===== src/rtl/byte_packer_pkg.sv =====
// Shared definitions for the byte packer: state encoding, lane geometry and lane bit-position helper.
package packer_pkg;

    localparam int unsigned LANES     = 4;
    localparam int unsigned LANE_W    = 8;
    localparam int unsigned WORD_W    = LANES * LANE_W;
    localparam int unsigned IDX_W     = 2;
    localparam int unsigned CNT_W     = 3;
    localparam int unsigned BIT_IDX_W = 5;

    typedef enum logic {
        ST_FILL = 1'b0,
        ST_HOLD = 1'b1
    } state_t;

    // Lowest bit of lane k inside the assembled word for the chosen byte order.
    function automatic logic [BIT_IDX_W-1:0] lane_lsb(input int unsigned k, input bit le);
        int unsigned pos;
        pos = le ? (k * LANE_W) : ((LANES - 1 - k) * LANE_W);
        return BIT_IDX_W'(pos);
    endfunction

endpackage


===== src/rtl/byte_packer_if.sv =====
// Byte-stream handshake plus FIFO push bus for the byte packer.
interface byte_packer_if;
    import packer_pkg::*;

    logic                byte_valid;
    logic [LANE_W-1:0]   byte_in;
    logic                byte_last;
    logic                byte_ready;
    logic                fifo_full;
    logic                push;
    logic [WORD_W-1:0]   word_out;
    logic [CNT_W-1:0]    word_bytes;

    // Upstream byte source together with the downstream FIFO.
    modport master (
        output byte_valid, byte_in, byte_last, fifo_full,
        input  byte_ready, push, word_out, word_bytes
    );

    // The packer itself.
    modport slave (
        input  byte_valid, byte_in, byte_last, fifo_full,
        output byte_ready, push, word_out, word_bytes
    );

endinterface


===== src/rtl/byte_packer.sv =====
// Packs a byte stream into 32-bit words and pushes them into a downstream FIFO.
// Optional end-of-packet flush with padding is enabled by defining BYTE_PACKER_FLUSH_EN.
module byte_packer
    import packer_pkg::*;
#(
    parameter logic [LANE_W-1:0] PAD_BYTE      = 8'h00,
    parameter bit                LITTLE_ENDIAN = 1'b1
) (
    input  logic          clk,
    input  logic          reset,
    byte_packer_if.slave  bus
);

    state_t              state_q, state_d;
    logic [IDX_W-1:0]    idx_q,   idx_d;
    logic [WORD_W-1:0]   word_q,  word_d;
    logic [CNT_W-1:0]    bytes_q, bytes_d;

    // State and datapath registers.
    always_ff @(posedge clk) begin
        if (reset) begin
            state_q <= ST_FILL;
            idx_q   <= '0;
            word_q  <= '0;
            bytes_q <= '0;
        end else begin
            state_q <= state_d;
            idx_q   <= idx_d;
            word_q  <= word_d;
            bytes_q <= bytes_d;
        end
    end

    // Next-state, lane write decode and word completion.
    always_comb begin
        state_d = state_q;
        idx_d   = idx_q;
        word_d  = word_q;
        bytes_d = bytes_q;
        case (state_q)
            ST_FILL: begin
                if (bus.byte_valid) begin
                    for (int unsigned k = 0; k < LANES; k++) begin
                        if (IDX_W'(k) == idx_q) begin
                            word_d[lane_lsb(k, LITTLE_ENDIAN) +: LANE_W] = bus.byte_in;
                        end
`ifdef BYTE_PACKER_FLUSH_EN
                        else if (bus.byte_last && (IDX_W'(k) > idx_q)) begin
                            word_d[lane_lsb(k, LITTLE_ENDIAN) +: LANE_W] = PAD_BYTE;
                        end
`endif
                    end
                    if (idx_q == IDX_W'(LANES - 1)) begin
                        bytes_d = CNT_W'(LANES);
                        state_d = ST_HOLD;
                    end
`ifdef BYTE_PACKER_FLUSH_EN
                    else if (bus.byte_last) begin
                        bytes_d = CNT_W'(idx_q) + CNT_W'(1);
                        state_d = ST_HOLD;
                    end
`endif
                    else begin
                        idx_d = idx_q + IDX_W'(1);
                    end
                end
            end
            ST_HOLD: begin
                // The push edge is the only place the lane index wraps.
                if (!bus.fifo_full) begin
                    state_d = ST_FILL;
                    idx_d   = '0;
                    word_d  = '0;
                    bytes_d = '0;
                end
            end
        endcase
    end

`ifndef BYTE_PACKER_FLUSH_EN
    localparam logic [LANE_W-1:0] unused_pad = PAD_BYTE;
    logic unused_last;
    assign unused_last = bus.byte_last;
`endif

    // Push is combinational so the FIFO captures word_out on the same edge.
    assign bus.push       = (state_q == ST_HOLD) && !bus.fifo_full && !reset;
    assign bus.byte_ready = (state_q == ST_FILL);
    assign bus.word_out   = word_q;
    assign bus.word_bytes = bytes_q;

endmodule

===== src/flat_wrapper.sv =====
// flat-port wrapper written by rule: the top's interface ports become plain ports
module byte_packer_flat import packer_pkg::*;
#(
    parameter logic [LANE_W-1:0] PAD_BYTE      = 8'h00,
    parameter bit                LITTLE_ENDIAN = 1'b1
)
  (clk, reset, bus_byte_valid, bus_byte_in, bus_byte_last, bus_fifo_full, bus_byte_ready, bus_push, bus_word_out, bus_word_bytes);
  byte_packer_if bus_i ();
  input  logic clk;
  input  logic reset;
  input wire logic [$bits(bus_i.byte_valid)-1:0] bus_byte_valid;
  input wire logic [$bits(bus_i.byte_in)-1:0] bus_byte_in;
  input wire logic [$bits(bus_i.byte_last)-1:0] bus_byte_last;
  input wire logic [$bits(bus_i.fifo_full)-1:0] bus_fifo_full;
  output wire logic [$bits(bus_i.byte_ready)-1:0] bus_byte_ready;
  output wire logic [$bits(bus_i.push)-1:0] bus_push;
  output wire logic [$bits(bus_i.word_out)-1:0] bus_word_out;
  output wire logic [$bits(bus_i.word_bytes)-1:0] bus_word_bytes;
  assign bus_i.byte_valid = bus_byte_valid;
  assign bus_i.byte_in = bus_byte_in;
  assign bus_i.byte_last = bus_byte_last;
  assign bus_i.fifo_full = bus_fifo_full;
  assign bus_byte_ready = bus_i.byte_ready;
  assign bus_push = bus_i.push;
  assign bus_word_out = bus_i.word_out;
  assign bus_word_bytes = bus_i.word_bytes;
  byte_packer #(.PAD_BYTE(PAD_BYTE), .LITTLE_ENDIAN(LITTLE_ENDIAN)) u_core (.clk(clk), .reset(reset), .bus(bus_i));
endmodule

===== config.mk =====
export PLATFORM = ihp-sg13g2
export DESIGN_NAME = byte_packer_flat
export DESIGN_NICKNAME = d
export VERILOG_FILES = /design/src/rtl/byte_packer_pkg.sv /design/src/rtl/byte_packer_if.sv /design/src/rtl/byte_packer.sv /design/src/flat_wrapper.sv
export SDC_FILE = /design/constraint.sdc
export NUM_CORES = 1
export LEC_CHECK = 0
export ABC_AREA = 1
export BUFFER_PORTS_ARGS = -buffer_cell sg13g2_buf_2
export CAP_MARGIN = 10
export CORE_AREA = 25 25 103 106
export DETAILED_ROUTE_END_ITERATION = 10
export DIE_AREA = 0 0 128 131
export PLACE_DENSITY_LB_ADDON = 0.05
export RECOVER_POWER = 25
export SETUP_SLACK_MARGIN = 0.5
export SLEW_MARGIN = 0
export SYNTH_ARGS = -nofsm -noshare
export SYNTH_HDL_FRONTEND = slang
export SYNTH_SLANG_ARGS = --single-unit

===== constraint.sdc =====
create_clock -name clk -period 1.4 [get_ports clk]
set_clock_uncertainty 0.2 [all_clocks]
set_input_delay 0.35 -clock clk [delete_from_list [all_inputs] [get_ports clk]]
set_output_delay 0.35 -clock clk [all_outputs]
set_load 0.02 [all_outputs]

==> results.md, run 1 <==
* Initial Util at 50.8%
* Die H at 131 µm
* Busiest grt layer: Metal2
* Cells after synthesis at 203
* Synth area leader: dfrbpq_1
* Worst hold path class: input pin to flop
* Critical Path Sink Type: primary output
* Slew Viols, Final at 0
* # port buffers at 46
* CP Class: flop to primary output
* Commonest cells in the netlist: nand2_1, dfrbpq_1, nand3_1
* Final Wtd Congestion at 0.483
* R2R Setup Slk at 0.20 ns
* Starting DRT DRC Count at 112
* # rows at 21
* Total track usage at 6.10%
* RR Startpoint: u_core.state_q
* Cell Area, Synth at 3120 µm²
* Hold depth at 2
* Tap Cells at 0
* Most frequent cell after synthesis: nand2_1
* Vias in the first global route at 1754
* Sink Count at 36
* Sequential area share after synthesis at 56.6%
* Slew @ Worst Pin at 0.161 ns
* Hpwl dp at 4990 µm
* Critical Path RT at 0.85 ns
* GR Layer Usage Metal2 at 16.4%
* Unrepaired setup endpoints after global routing: true
* Setup_tns at 0 ns
* Tmin final at 1.23 ns
* Setup Slack @ Placement at 0.106 ns
* Worst-case clock buffer depth at 2
* CTS tree: done
* Proportion of layout cells with a drive suffix above 1 at 35.3%
* Die W at 128 µm
* GR Layer Usage Metal3 at 8.76%
* Distinct cells, synth at 17
* Register Area at 1800 µm²
* Largest net degree at the start of global routing at 9
* Worst r2r dst: u_core.bus.word_out[31]
* Avg Vias per Cell at 4.88
* Core area at 6130 µm²
* Data arrival, critical path at 0.68 ns
* Synth top area share at 56.6%
* #FFs+latches synth at 36
* Vias after detailed routing at 1699
* Nets at 359
* Post-layout util at 83.9%
* Max-fanout violation count at 0
* FMAX at 0.814 GHz
* Metal2 Routed Length at 4460 µm
* Critical path startpoint category: flop
* I/O pin cnt at 50
* Mean post-synth cell area at 15.4 µm²
* DR WL/cell at 21.3 µm
* Final period util at 87.8%
* Routed wire length at 7410 µm
* Max cap viols at 0
* Top_reg_cell synth: dfrbpq_1
* H-tree levels at 3
* DRT Pass-1 Iters at 4
* Fill cell total of the finished layout at 249
* Metal4 Use GR at 0%
* Synth Warn # at 1
* # DRC at 0
* CTS clk-pin slew, worst paths at 0.04 ns
* Worst IR Drop VDD at 3.89 mV
* Antenna violations before repair at 0
* PD cells at 458 nW/µm²
* Final setup viols at 0
* Area of the die at 16800 µm²
* Multi-input logic area at 1260 µm²
* Setup WS post-layout at 0.171 ns
* Diodes inserted at 0
* Outcome: finished clean
* Detail Route Antenna Nets at 0
* Overflow after GRT at 0
* CTS Root Buffer Type: buf_4
* P_leak at 113 nW
* R2R depth at 7
* Hold path endpoint: u_core.bus.word_out[17]
* Synth area leaders: dfrbpq_1, nand2_1, nand3_1
* Worst Hold Launch: reset
* Rel. slew slack at 93.6%
* Wire length on Metal3 at 2790 µm
* Area Growth Syn to Fin at 65.1%
* CTS buffer count at 9
* Final hold violations at 0
* Metal4 wire length at 159 µm
* Cts hold-fix bufs at 0
* Clock Latency Late Sink at 0.22 ns
* CP Max Fanout at 7
* First-pass GRT wire length at 11200 µm
* Hold Slack at 0.109 ns
worst max path at each step:
stage	startpoint	endpoint	cells after the start
final	u_core.state_q	bus_byte_ready	3
after global routing	u_core.state_q	bus_byte_ready	3
after CTS	u_core.state_q	bus_push	3
after detailed placement	bus_fifo_full	u_core.bus.word_out[12]	9
after global placement	bus_fifo_full	bus_push	5
after floorplan	bus_fifo_full	bus_push	4
stage by stage:
stage	total power, mW	instance area (µm²)	instances
2_1_floorplan	1.65	3480	239
3_3_place_gp	1.73	3900	293
3_5_place_dp	1.73	3900	293
4_1_cts	2.35	4990	341
5_1_grt	2.45	5150	348
6_report	2.36	5150	348
worst max-delay path: stages (launching register included):
cell and delay, ns:
dfrbpq_1 0.22, inv_2 0.07, buf_8 0.10, buf_8 0.08
flip-flops by register name, indices dropped and copies added, names as in the netlist:
signal                 cells
u_core.idx_q               2
u_core.bus.word_out       32
u_core.state_q             1
u_core.bus.word_bytes      1
area by class of cell:
cell class	count	share of cell area, %
Inverter	12	1.87
Clock inverter	4	0.423
Timing Repair Buffer	106	30.3
Multi-Input combinational cell	143	24.5
Sequential cell	36	35.0
Tie cell	38	5.36
Clock buffer	9	2.54
cells in the final DEF (no fill, tap or decap):
| cell | n |
|---|---|
| nand2b_1 | 6 |
| buf_8 | 44 |
| nand2_2 | 14 |
| nor2b_1 | 8 |
| buf_2 | 16 |
| buf_4 | 10 |
| inv_4 | 3 |
| a21oi_1 | 14 |
| inv_2 | 1 |
| buf_16 | 1 |
| dfrbpq_2 | 20 |
| a21oi_2 | 6 |
| buf_1 | 44 |
| tiehi | 36 |
| nand3_1 | 26 |
| inv_1 | 11 |
| nor2_1 | 18 |
| nor2b_2 | 1 |
| nand2_1 | 42 |
| tielo | 2 |
| nor2_2 | 6 |
| o21ai_1 | 2 |
| inv_8 | 1 |
| dfrbpq_1 | 16 |
power by group:
part | internal (mW) | switching, mW | total (mW)
registers | 1.47 | 0.0284 | 1.50
clock network | 0.244 | 0.241 | 0.485
logic | 0.202 | 0.173 | 0.375
total | 1.92 | 0.441 | 2.36
per-layer routing:
layer   vias to the layer above  part of all wire, %
Metal1                      926                    -
Metal2                      738                   60
Metal3                       35                   38
Metal4                        0                  2.1
Metal5                        -                    0
cell families (layout without fill, tap and decap cells):
| kind of cell | after synthesis | count (layout) | share of synthesized area, % |
|---|---|---|---|
| other cells | 2 | 38 | 0.466 |
| flops | 36 | 36 | 56.6 |
| buf+inv | 22 | 131 | 5.41 |
| compound gates | 22 | 22 | 6.40 |
| simple gates | 121 | 121 | 31.1 |
repair_timing:
item	CTS	global route
pin swaps	5	10
resized for setup	85	28
setup endpoints to repair	71	71
setup buffers	35	7
Power figures use the tool's default switching activity.
==> run 2, diff against run 1 <==
--- a/config.mk
+++ b/config.mk
@@ -11,8 +11,10 @@
 export CORE_AREA = 25 25 103 106
 export DETAILED_ROUTE_END_ITERATION = 10
 export DIE_AREA = 0 0 128 131
+export GPL_ROUTABILITY_DRIVEN = 0
 export PLACE_DENSITY_LB_ADDON = 0.05
 export RECOVER_POWER = 25
+export REMOVE_ABC_BUFFERS = 1
 export SETUP_SLACK_MARGIN = 0.5
 export SLEW_MARGIN = 0
 export SYNTH_ARGS = -nofsm -noshare
==> results.md, run 2 (synthesized netlist as in run 1, its figures left out) <==
* Routed wire length at 7730 µm (was 7410 µm)
* Clock power frac at 20.7% (was 20.5%)
* Area of the die at 16800 µm² (unchanged)
* DRT Pass-1 Iters at 4 (unchanged)
* Commonest non-fill, non-tap cell in the layout: buf_1
* Proportion of layout cells with a drive suffix above 1 at 37.0% (was 35.3%)
* Die W at 128 µm (unchanged)
* Hpwl dp at 5190 µm (was 4990 µm)
* Worst IR Drop VDD at 7.32 mV (was 3.89 mV)
* Core area at 6130 µm² (unchanged)
* CP Max Fanout at 4 (was 7)
* Internal power at 1.89 mW (was 1.92 mW)
* RR Startpoint: u_core.state_q (unchanged)
* Outcome: finished clean (unchanged)
* CP Cell Sequence: nand2_2 -> nor2_2 -> buf_8 (was inv_2 -> buf_8 -> buf_8)
* PD cells at 456 nW/µm² (was 458 nW/µm²)
* Rel. slew slack at 91.2% (was 93.6%)
* Slew @ Worst Pin at 0.219 ns (was 0.161 ns)
* # DRC at 0 (unchanged)
* Critical path startpoint category: flop (unchanged)
* Placed cells at 291 (was 293)
* Vias after detailed routing at 1753 (was 1699)
* Max-fanout violation count at 0 (unchanged)
* Unrepaired setup endpoints after global routing: true (unchanged)
* Overflow after GRT at 0 (unchanged)
* Total track usage at 6.35% (was 6.10%)
* CP Class: flop to primary output (unchanged)
* CTS clk-pin slew, worst paths at 0.04 ns (about the same)
* Vias in the first global route at 1690 (was 1754)
* Largest register FFs at 32 (unchanged)
* # rows at 21 (unchanged)
* Cell Area, Placed at 3820 µm² (was 3900 µm²)
* Pwr Total at 2.34 mW (was 2.36 mW)
* Avg Vias per Cell at 4.99 (was 4.88)
* Register Area at 1790 µm² (was 1800 µm²)
* Crit path buffers/inverters at 1 (was 3)
* Multi-input logic area at 1330 µm² (was 1260 µm²)
* H-tree levels at 3 (unchanged)
* Worst-case clock buffer depth at 2 (unchanged)
* Largest net degree at the start of global routing at 9 (unchanged)
* First-pass GRT wire length at 11300 µm (was 11200 µm)
* Final setup viols at 0 (unchanged)
* Crit path launch: u_core.state_q (unchanged)
* Slew Viols, Final at 0 (unchanged)
* Worst hold path class: input pin to flop (unchanged)
* Sw Pwr at 446 µW (was 441 µW)
* CTS tree: done (unchanged)
* CTS Root Buffer Type: buf_4 (unchanged)
* Final instance area at 5130 µm² (was 5150 µm²)
* Starting DRT DRC Count at 75 (was 112)
* Comb pwr share at 15.3% (was 15.9%)
* Clock Latency Late Sink at 0.23 ns (was 0.22 ns)
* Die H at 131 µm (unchanged)
* CP delay by family, top: flip-flops (was buffers and inverters)
* Critical Path Sink Type: primary output (unchanged)
* Most frequent cells in the layout: buf_1, buf_8, tiehi (was buf_8, buf_1, nand2_1)
* Seq pwr share at 64.0% (was 63.6%)
* P_leak at 111 nW (was 113 nW)
* Sink Count at 36 (unchanged)
* Diodes inserted at 0 (unchanged)
* Max cap viols at 0 (unchanged)
* Data arrival, critical path at 0.67 ns (was 0.68 ns)
* CP peak stage delay at 0.22 ns (about the same)
* Critical Path RT at 0.85 ns (about the same)
* Tap Cells at 0 (unchanged)
* I/O pin cnt at 50 (unchanged)
* Slowest-stage cell, CP: dfrbpq_2 (was dfrbpq_1)
* CTS buffer count at 9 (unchanged)
* Area Growth Syn to Fin at 64.5% (was 65.1%)
* Sw frac at 19.0% (was 18.7%)
* Detail Route Antenna Nets at 0 (unchanged)
* DR WL/cell at 22.0 µm (was 21.3 µm)
* Worst Hold Launch: bus_byte_in[7] (was reset)
* Nets at 362 (was 359)
* Antenna violations before repair at 0 (unchanged)
* Final period util at 87.1% (was 87.8%)
* Cts hold-fix bufs at 0 (unchanged)
* Fill cell total of the finished layout at 249 (unchanged)
* Initial Util at 50.8% (unchanged)
* Setup_tns at 0 ns (unchanged)
* # port buffers at 46 (unchanged)
* FMAX at 0.820 GHz (was 0.814 GHz)
* Tmin final at 1.22 ns (was 1.23 ns)
* Final hold violations at 0 (unchanged)
* Finished Layout Cells at 351 (was 348)
## run 2: cell types whose count changed in the layout (fill, tap and decap cells not counted), moves of 3 or more
| cell | delta |
|---|---|
| nor2_1 | +3 |
| dfrbpq_1 | +3 |
| nand2_1 | -9 |
| buf_1 | +7 |
| nand2_2 | +9 |
| a21oi_2 | +9 |
| dfrbpq_2 | -3 |
| a21oi_1 | -9 |
| buf_8 | -4 |
| nor2_2 | -3 |
## run 2: through the flow
stage	hold WS [ns]	setup WS [ns]	util, %
3_5_place_dp	0.0847	0.0790	62.3
3_3_place_gp	0.0810	0.0986	62.3
2_1_floorplan	0.0983	0.0672	-
4_1_cts	0.0969	0.179	78.9
5_1_grt	0.0865	0.105	83.6
6_report	0.114	0.181	83.6
## run 2: cell type report
cell class,instances,share of cell area [%]
Sequential cell,36,35.0
Timing Repair Buffer,109,29.0
Multi-Input combinational cell,143,25.9
Tie cell,38,5.38
Clock buffer,9,2.55
Inverter,12,1.73
Clock inverter,4,0.425
## run 2: path summary, 6_finish.rpt
path	to	slack, ns	cells after the start
worst max-delay path	bus_push	0.18	3
worst min register to register	u_core.bus.word_out[21]	0.13	2
worst max register to register	u_core.bus.word_out[29]	0.18	7
worst min-delay path	u_core.bus.word_out[31]	0.11	3
## run 2: per-layer routing
metal / vias up / wire length [µm] / track usage [%]
Metal2: 762 / 4330 / 17.2
Metal4: 5 / 281 / 0
Metal1: 938 / - / -
Metal3: 48 / 3090 / 9.04
Metal5: - / 30 / 0
## run 2: worst register-to-register path, stage delays in order, from the launching register on
cell and delay [ns]:
dfrbpq_2 0.22, buf_1 0.08, buf_2 0.07, nor2_2 0.04
nand2_1 0.11, buf_1 0.18, nand3_1 0.12, a21oi_2 0.09
## run 2: power by group through the flow
stage          combinational [mW]  clock, mW  sequential [mW]
2_1_floorplan               0.105          0             1.52
3_3_place_gp                0.226          0             1.49
3_5_place_dp                0.229          0             1.50
4_1_cts                     0.328      0.496             1.50
5_1_grt                     0.388      0.549             1.50
6_report                    0.359      0.485             1.50
## run 2: repair_timing
item | 4_1_cts | 5_1_grt
gates resized for setup | 93 | 35
setup buffers | 31 | 16
pin swaps | 7 | 14
setup endpoints to repair | 71 | 71
==> run 3, diff against run 2 <==
==> constraint.sdc (replaced) <==
create_clock -name clk -period 1.4 [get_ports clk]
set_clock_uncertainty 0.2 [all_clocks]
set_input_delay 0.35 -clock clk [delete_from_list [all_inputs] [get_ports clk]]
set_output_delay 0.35 -clock clk [all_outputs]
set_load 0.05 [all_outputs]
==> results.md, run 3 (synthesized netlist as in run 1, its figures left out) <==
* Final setup viols at 0 (unchanged)
* Max-fanout violation count at 0 (unchanged)
* Die H at 131 µm (unchanged)
* Die W at 128 µm (unchanged)
* Vias after detailed routing at 1684 (was 1753)
* Unrepaired setup endpoints after global routing: true (unchanged)
* Comb pwr share at 17.1% (was 15.3%)
* Final hold violations at 0 (unchanged)
* Hold path endpoint: u_core.bus.word_out[31] (unchanged)
* Area of the die at 16800 µm² (unchanged)
* DR WL/cell at 21.9 µm (was 22.0 µm)
* Metal4 wire length at 255 µm (was 281 µm)
* Initial Util at 50.8% (unchanged)
* PD cells at 473 nW/µm² (was 456 nW/µm²)
* Cts hold-fix bufs at 0 (unchanged)
* Worst r2r dst: u_core.bus.word_out[8] (was u_core.bus.word_out[29])
* Routed wire length at 7460 µm (was 7730 µm)
* Slew Viols, Final at 0 (unchanged)
* Tmin final at 1.23 ns (was 1.22 ns)
* Worst Hold Launch: reset (was bus_byte_in[7])
* Clock Latency Late Sink at 0.22 ns (was 0.23 ns)
* Slew @ Worst Pin at 0.198 ns (was 0.219 ns)
* R2R depth at 7 (unchanged)
* Area Growth Syn to Fin at 61.8% (was 64.5%)
* Seq pwr share at 62.9% (was 64.0%)
* Detail Route Antenna Nets at 0 (unchanged)
* # DRC at 0 (unchanged)
* Top sig layer: Metal4 (was Metal5)
* Commonest non-fill, non-tap cell in the layout: buf_1 (unchanged)
* Sw frac at 20.4% (was 19.0%)
* P_leak at 119 nW (was 111 nW)
* Outcome: finished clean (unchanged)
* Most frequent cells in the layout: buf_1, buf_8, nand2_1 (was buf_1, buf_8, tiehi)
* Max cap viols at 0 (unchanged)
* RR Startpoint: u_core.state_q (unchanged)
* Sw Pwr at 488 µW (was 446 µW)
* Total track usage at 6.10% (was 6.35%)
* CTS buffer count at 9 (unchanged)
* Pwr Total at 2.39 mW (was 2.34 mW)
* Nets at 352 (was 362)
* Starting DRT DRC Count at 74 (was 75)
* Data arrival, critical path at 0.68 ns (was 0.67 ns)
* Final period util at 87.8% (was 87.1%)
* R2R Setup Slk at 0.17 ns (was 0.18 ns)
* Critical path startpoint category: flop (unchanged)
* Critical Path Sink Type: primary output (unchanged)
* Avg Vias per Cell at 4.94 (was 4.99)
* Largest register FFs at 32 (unchanged)
* Largest net degree at the start of global routing at 9 (unchanged)
* I/O pin cnt at 50 (unchanged)
* Antenna violations before repair at 0 (unchanged)
* Hpwl dp at 5100 µm (was 5190 µm)
* DRT Pass-1 Iters at 4 (unchanged)
* H-tree levels at 3 (unchanged)
* Post-layout util at 82.2% (was 83.6%)
* Tap Cells at 0 (unchanged)
* Worst hold path class: input pin to flop (unchanged)
* # port buffers at 46 (unchanged)
* Diodes inserted at 0 (unchanged)
* Proportion of layout cells with a drive suffix above 1 at 34.9% (was 37.0%)
* Clock power frac at 20.1% (was 20.7%)
* Vias in the first global route at 1656 (was 1690)
* CTS clk-pin slew, worst paths at 0.04 ns (about the same)
* FMAX at 0.813 GHz (was 0.820 GHz)
* CTS tree: done (unchanged)
* Overflow after GRT at 0 (unchanged)
* Core area at 6130 µm² (unchanged)
* Metal2 Routed Length at 4200 µm (was 4330 µm)
* Worst IR Drop VDD at 2.58 mV (was 7.32 mV)
* Worst-case clock buffer depth at 2 (unchanged)
* First-pass GRT wire length at 10900 µm (was 11300 µm)
* CP Class: flop to primary output (unchanged)
* Sink Count at 36 (unchanged)
* Wire length on Metal3 at 3000 µm (was 3090 µm)
* # rows at 21 (unchanged)
* Hold depth at 2 (was 3)
* CTS Root Buffer Type: buf_4 (unchanged)
* Critical Path RT at 0.85 ns (about the same)
* CP Max Fanout at 3 (was 4)
* Setup_tns at 0 ns (unchanged)
* Internal power at 1.90 mW (was 1.89 mW)
* Rel. slew slack at 92.1% (was 91.2%)
==> run 3: cell count changes in the layout (fill, tap and decap cells not counted), moves of 2 or more <==
cell,delta
buf_4,+2
nand2_2,-5
buf_1,-9
a21oi_2,-7
buf_2,-4
nand2_1,+5
dfrbpq_1,-3
dfrbpq_2,+3
a21oi_1,+7
==> run 3: per-stage QoR <==
| stage | hold WS, ns | std cells | instance area [µm²] | setup WS [ns] |
|---|---|---|---|---|
| after floorplan | 0.0983 | 229 | 3280 | -0.0611 |
| after global placement | 0.0807 | 292 | 3830 | 0.0943 |
| after detailed placement | 0.0849 | 292 | 3830 | 0.0770 |
| after CTS | 0.0869 | 327 | 4800 | 0.180 |
| after global routing | 0.0766 | 341 | 5040 | 0.0769 |
| final | 0.0950 | 341 | 5040 | 0.170 |
==> run 3: layout make-up <==
type                       instances  area [µm²]
fill                             240        1090
multi-input combinational        143        1270
sequential                        36        1800
timing repair buffer              99        1460
clock buffer                       9         131
tie                               38         276
clock inverter                     4        21.8
inverter                          12        85.3
==> run 3: worst max path at each step <==
stage                               from                     end  slack (ns)  cells after the start
after floorplan            bus_fifo_full                bus_push       -0.06                      3
after global placement     bus_fifo_full  u_core.bus.word_out[8]        0.09                      8
after detailed placement   bus_fifo_full  u_core.bus.word_out[8]        0.08                      8
after CTS                 u_core.state_q                bus_push        0.18                      3
after global routing      u_core.state_q  u_core.bus.word_out[8]        0.08                      7
final                     u_core.state_q                bus_push        0.17                      3
==> run 3: timing repair <==
item | CTS | global route
gates resized for setup | 120 | 34
setup buffers | 22 | 14
setup endpoints to repair | 71 | 71
pin swaps | 2 | 2
==> run 3: power groups by stage <==
stage / Sequential [mW] / Combinational (mW) / Clock [mW]
2_1_floorplan: 1.58 / 0.109 / 0
5_1_grt: 1.50 / 0.440 / 0.535
3_5_place_dp: 1.50 / 0.289 / 0
4_1_cts: 1.50 / 0.384 / 0.491
3_3_place_gp: 1.49 / 0.288 / 0
6_report: 1.50 / 0.407 / 0.479
==> run 3: routing by layer <==
layer   global-route usage (%)  up-vias
Metal5                       0        -
Metal4                       0        0
Metal3                    8.76       34
Metal2                    16.4      739
Metal1                       -      911
==> run 3: critical path: stages (launching register included) <==
cell and delay [ns]:
dfrbpq_2 0.22, nand2_2 0.07, nor2_2 0.07, buf_8 0.10
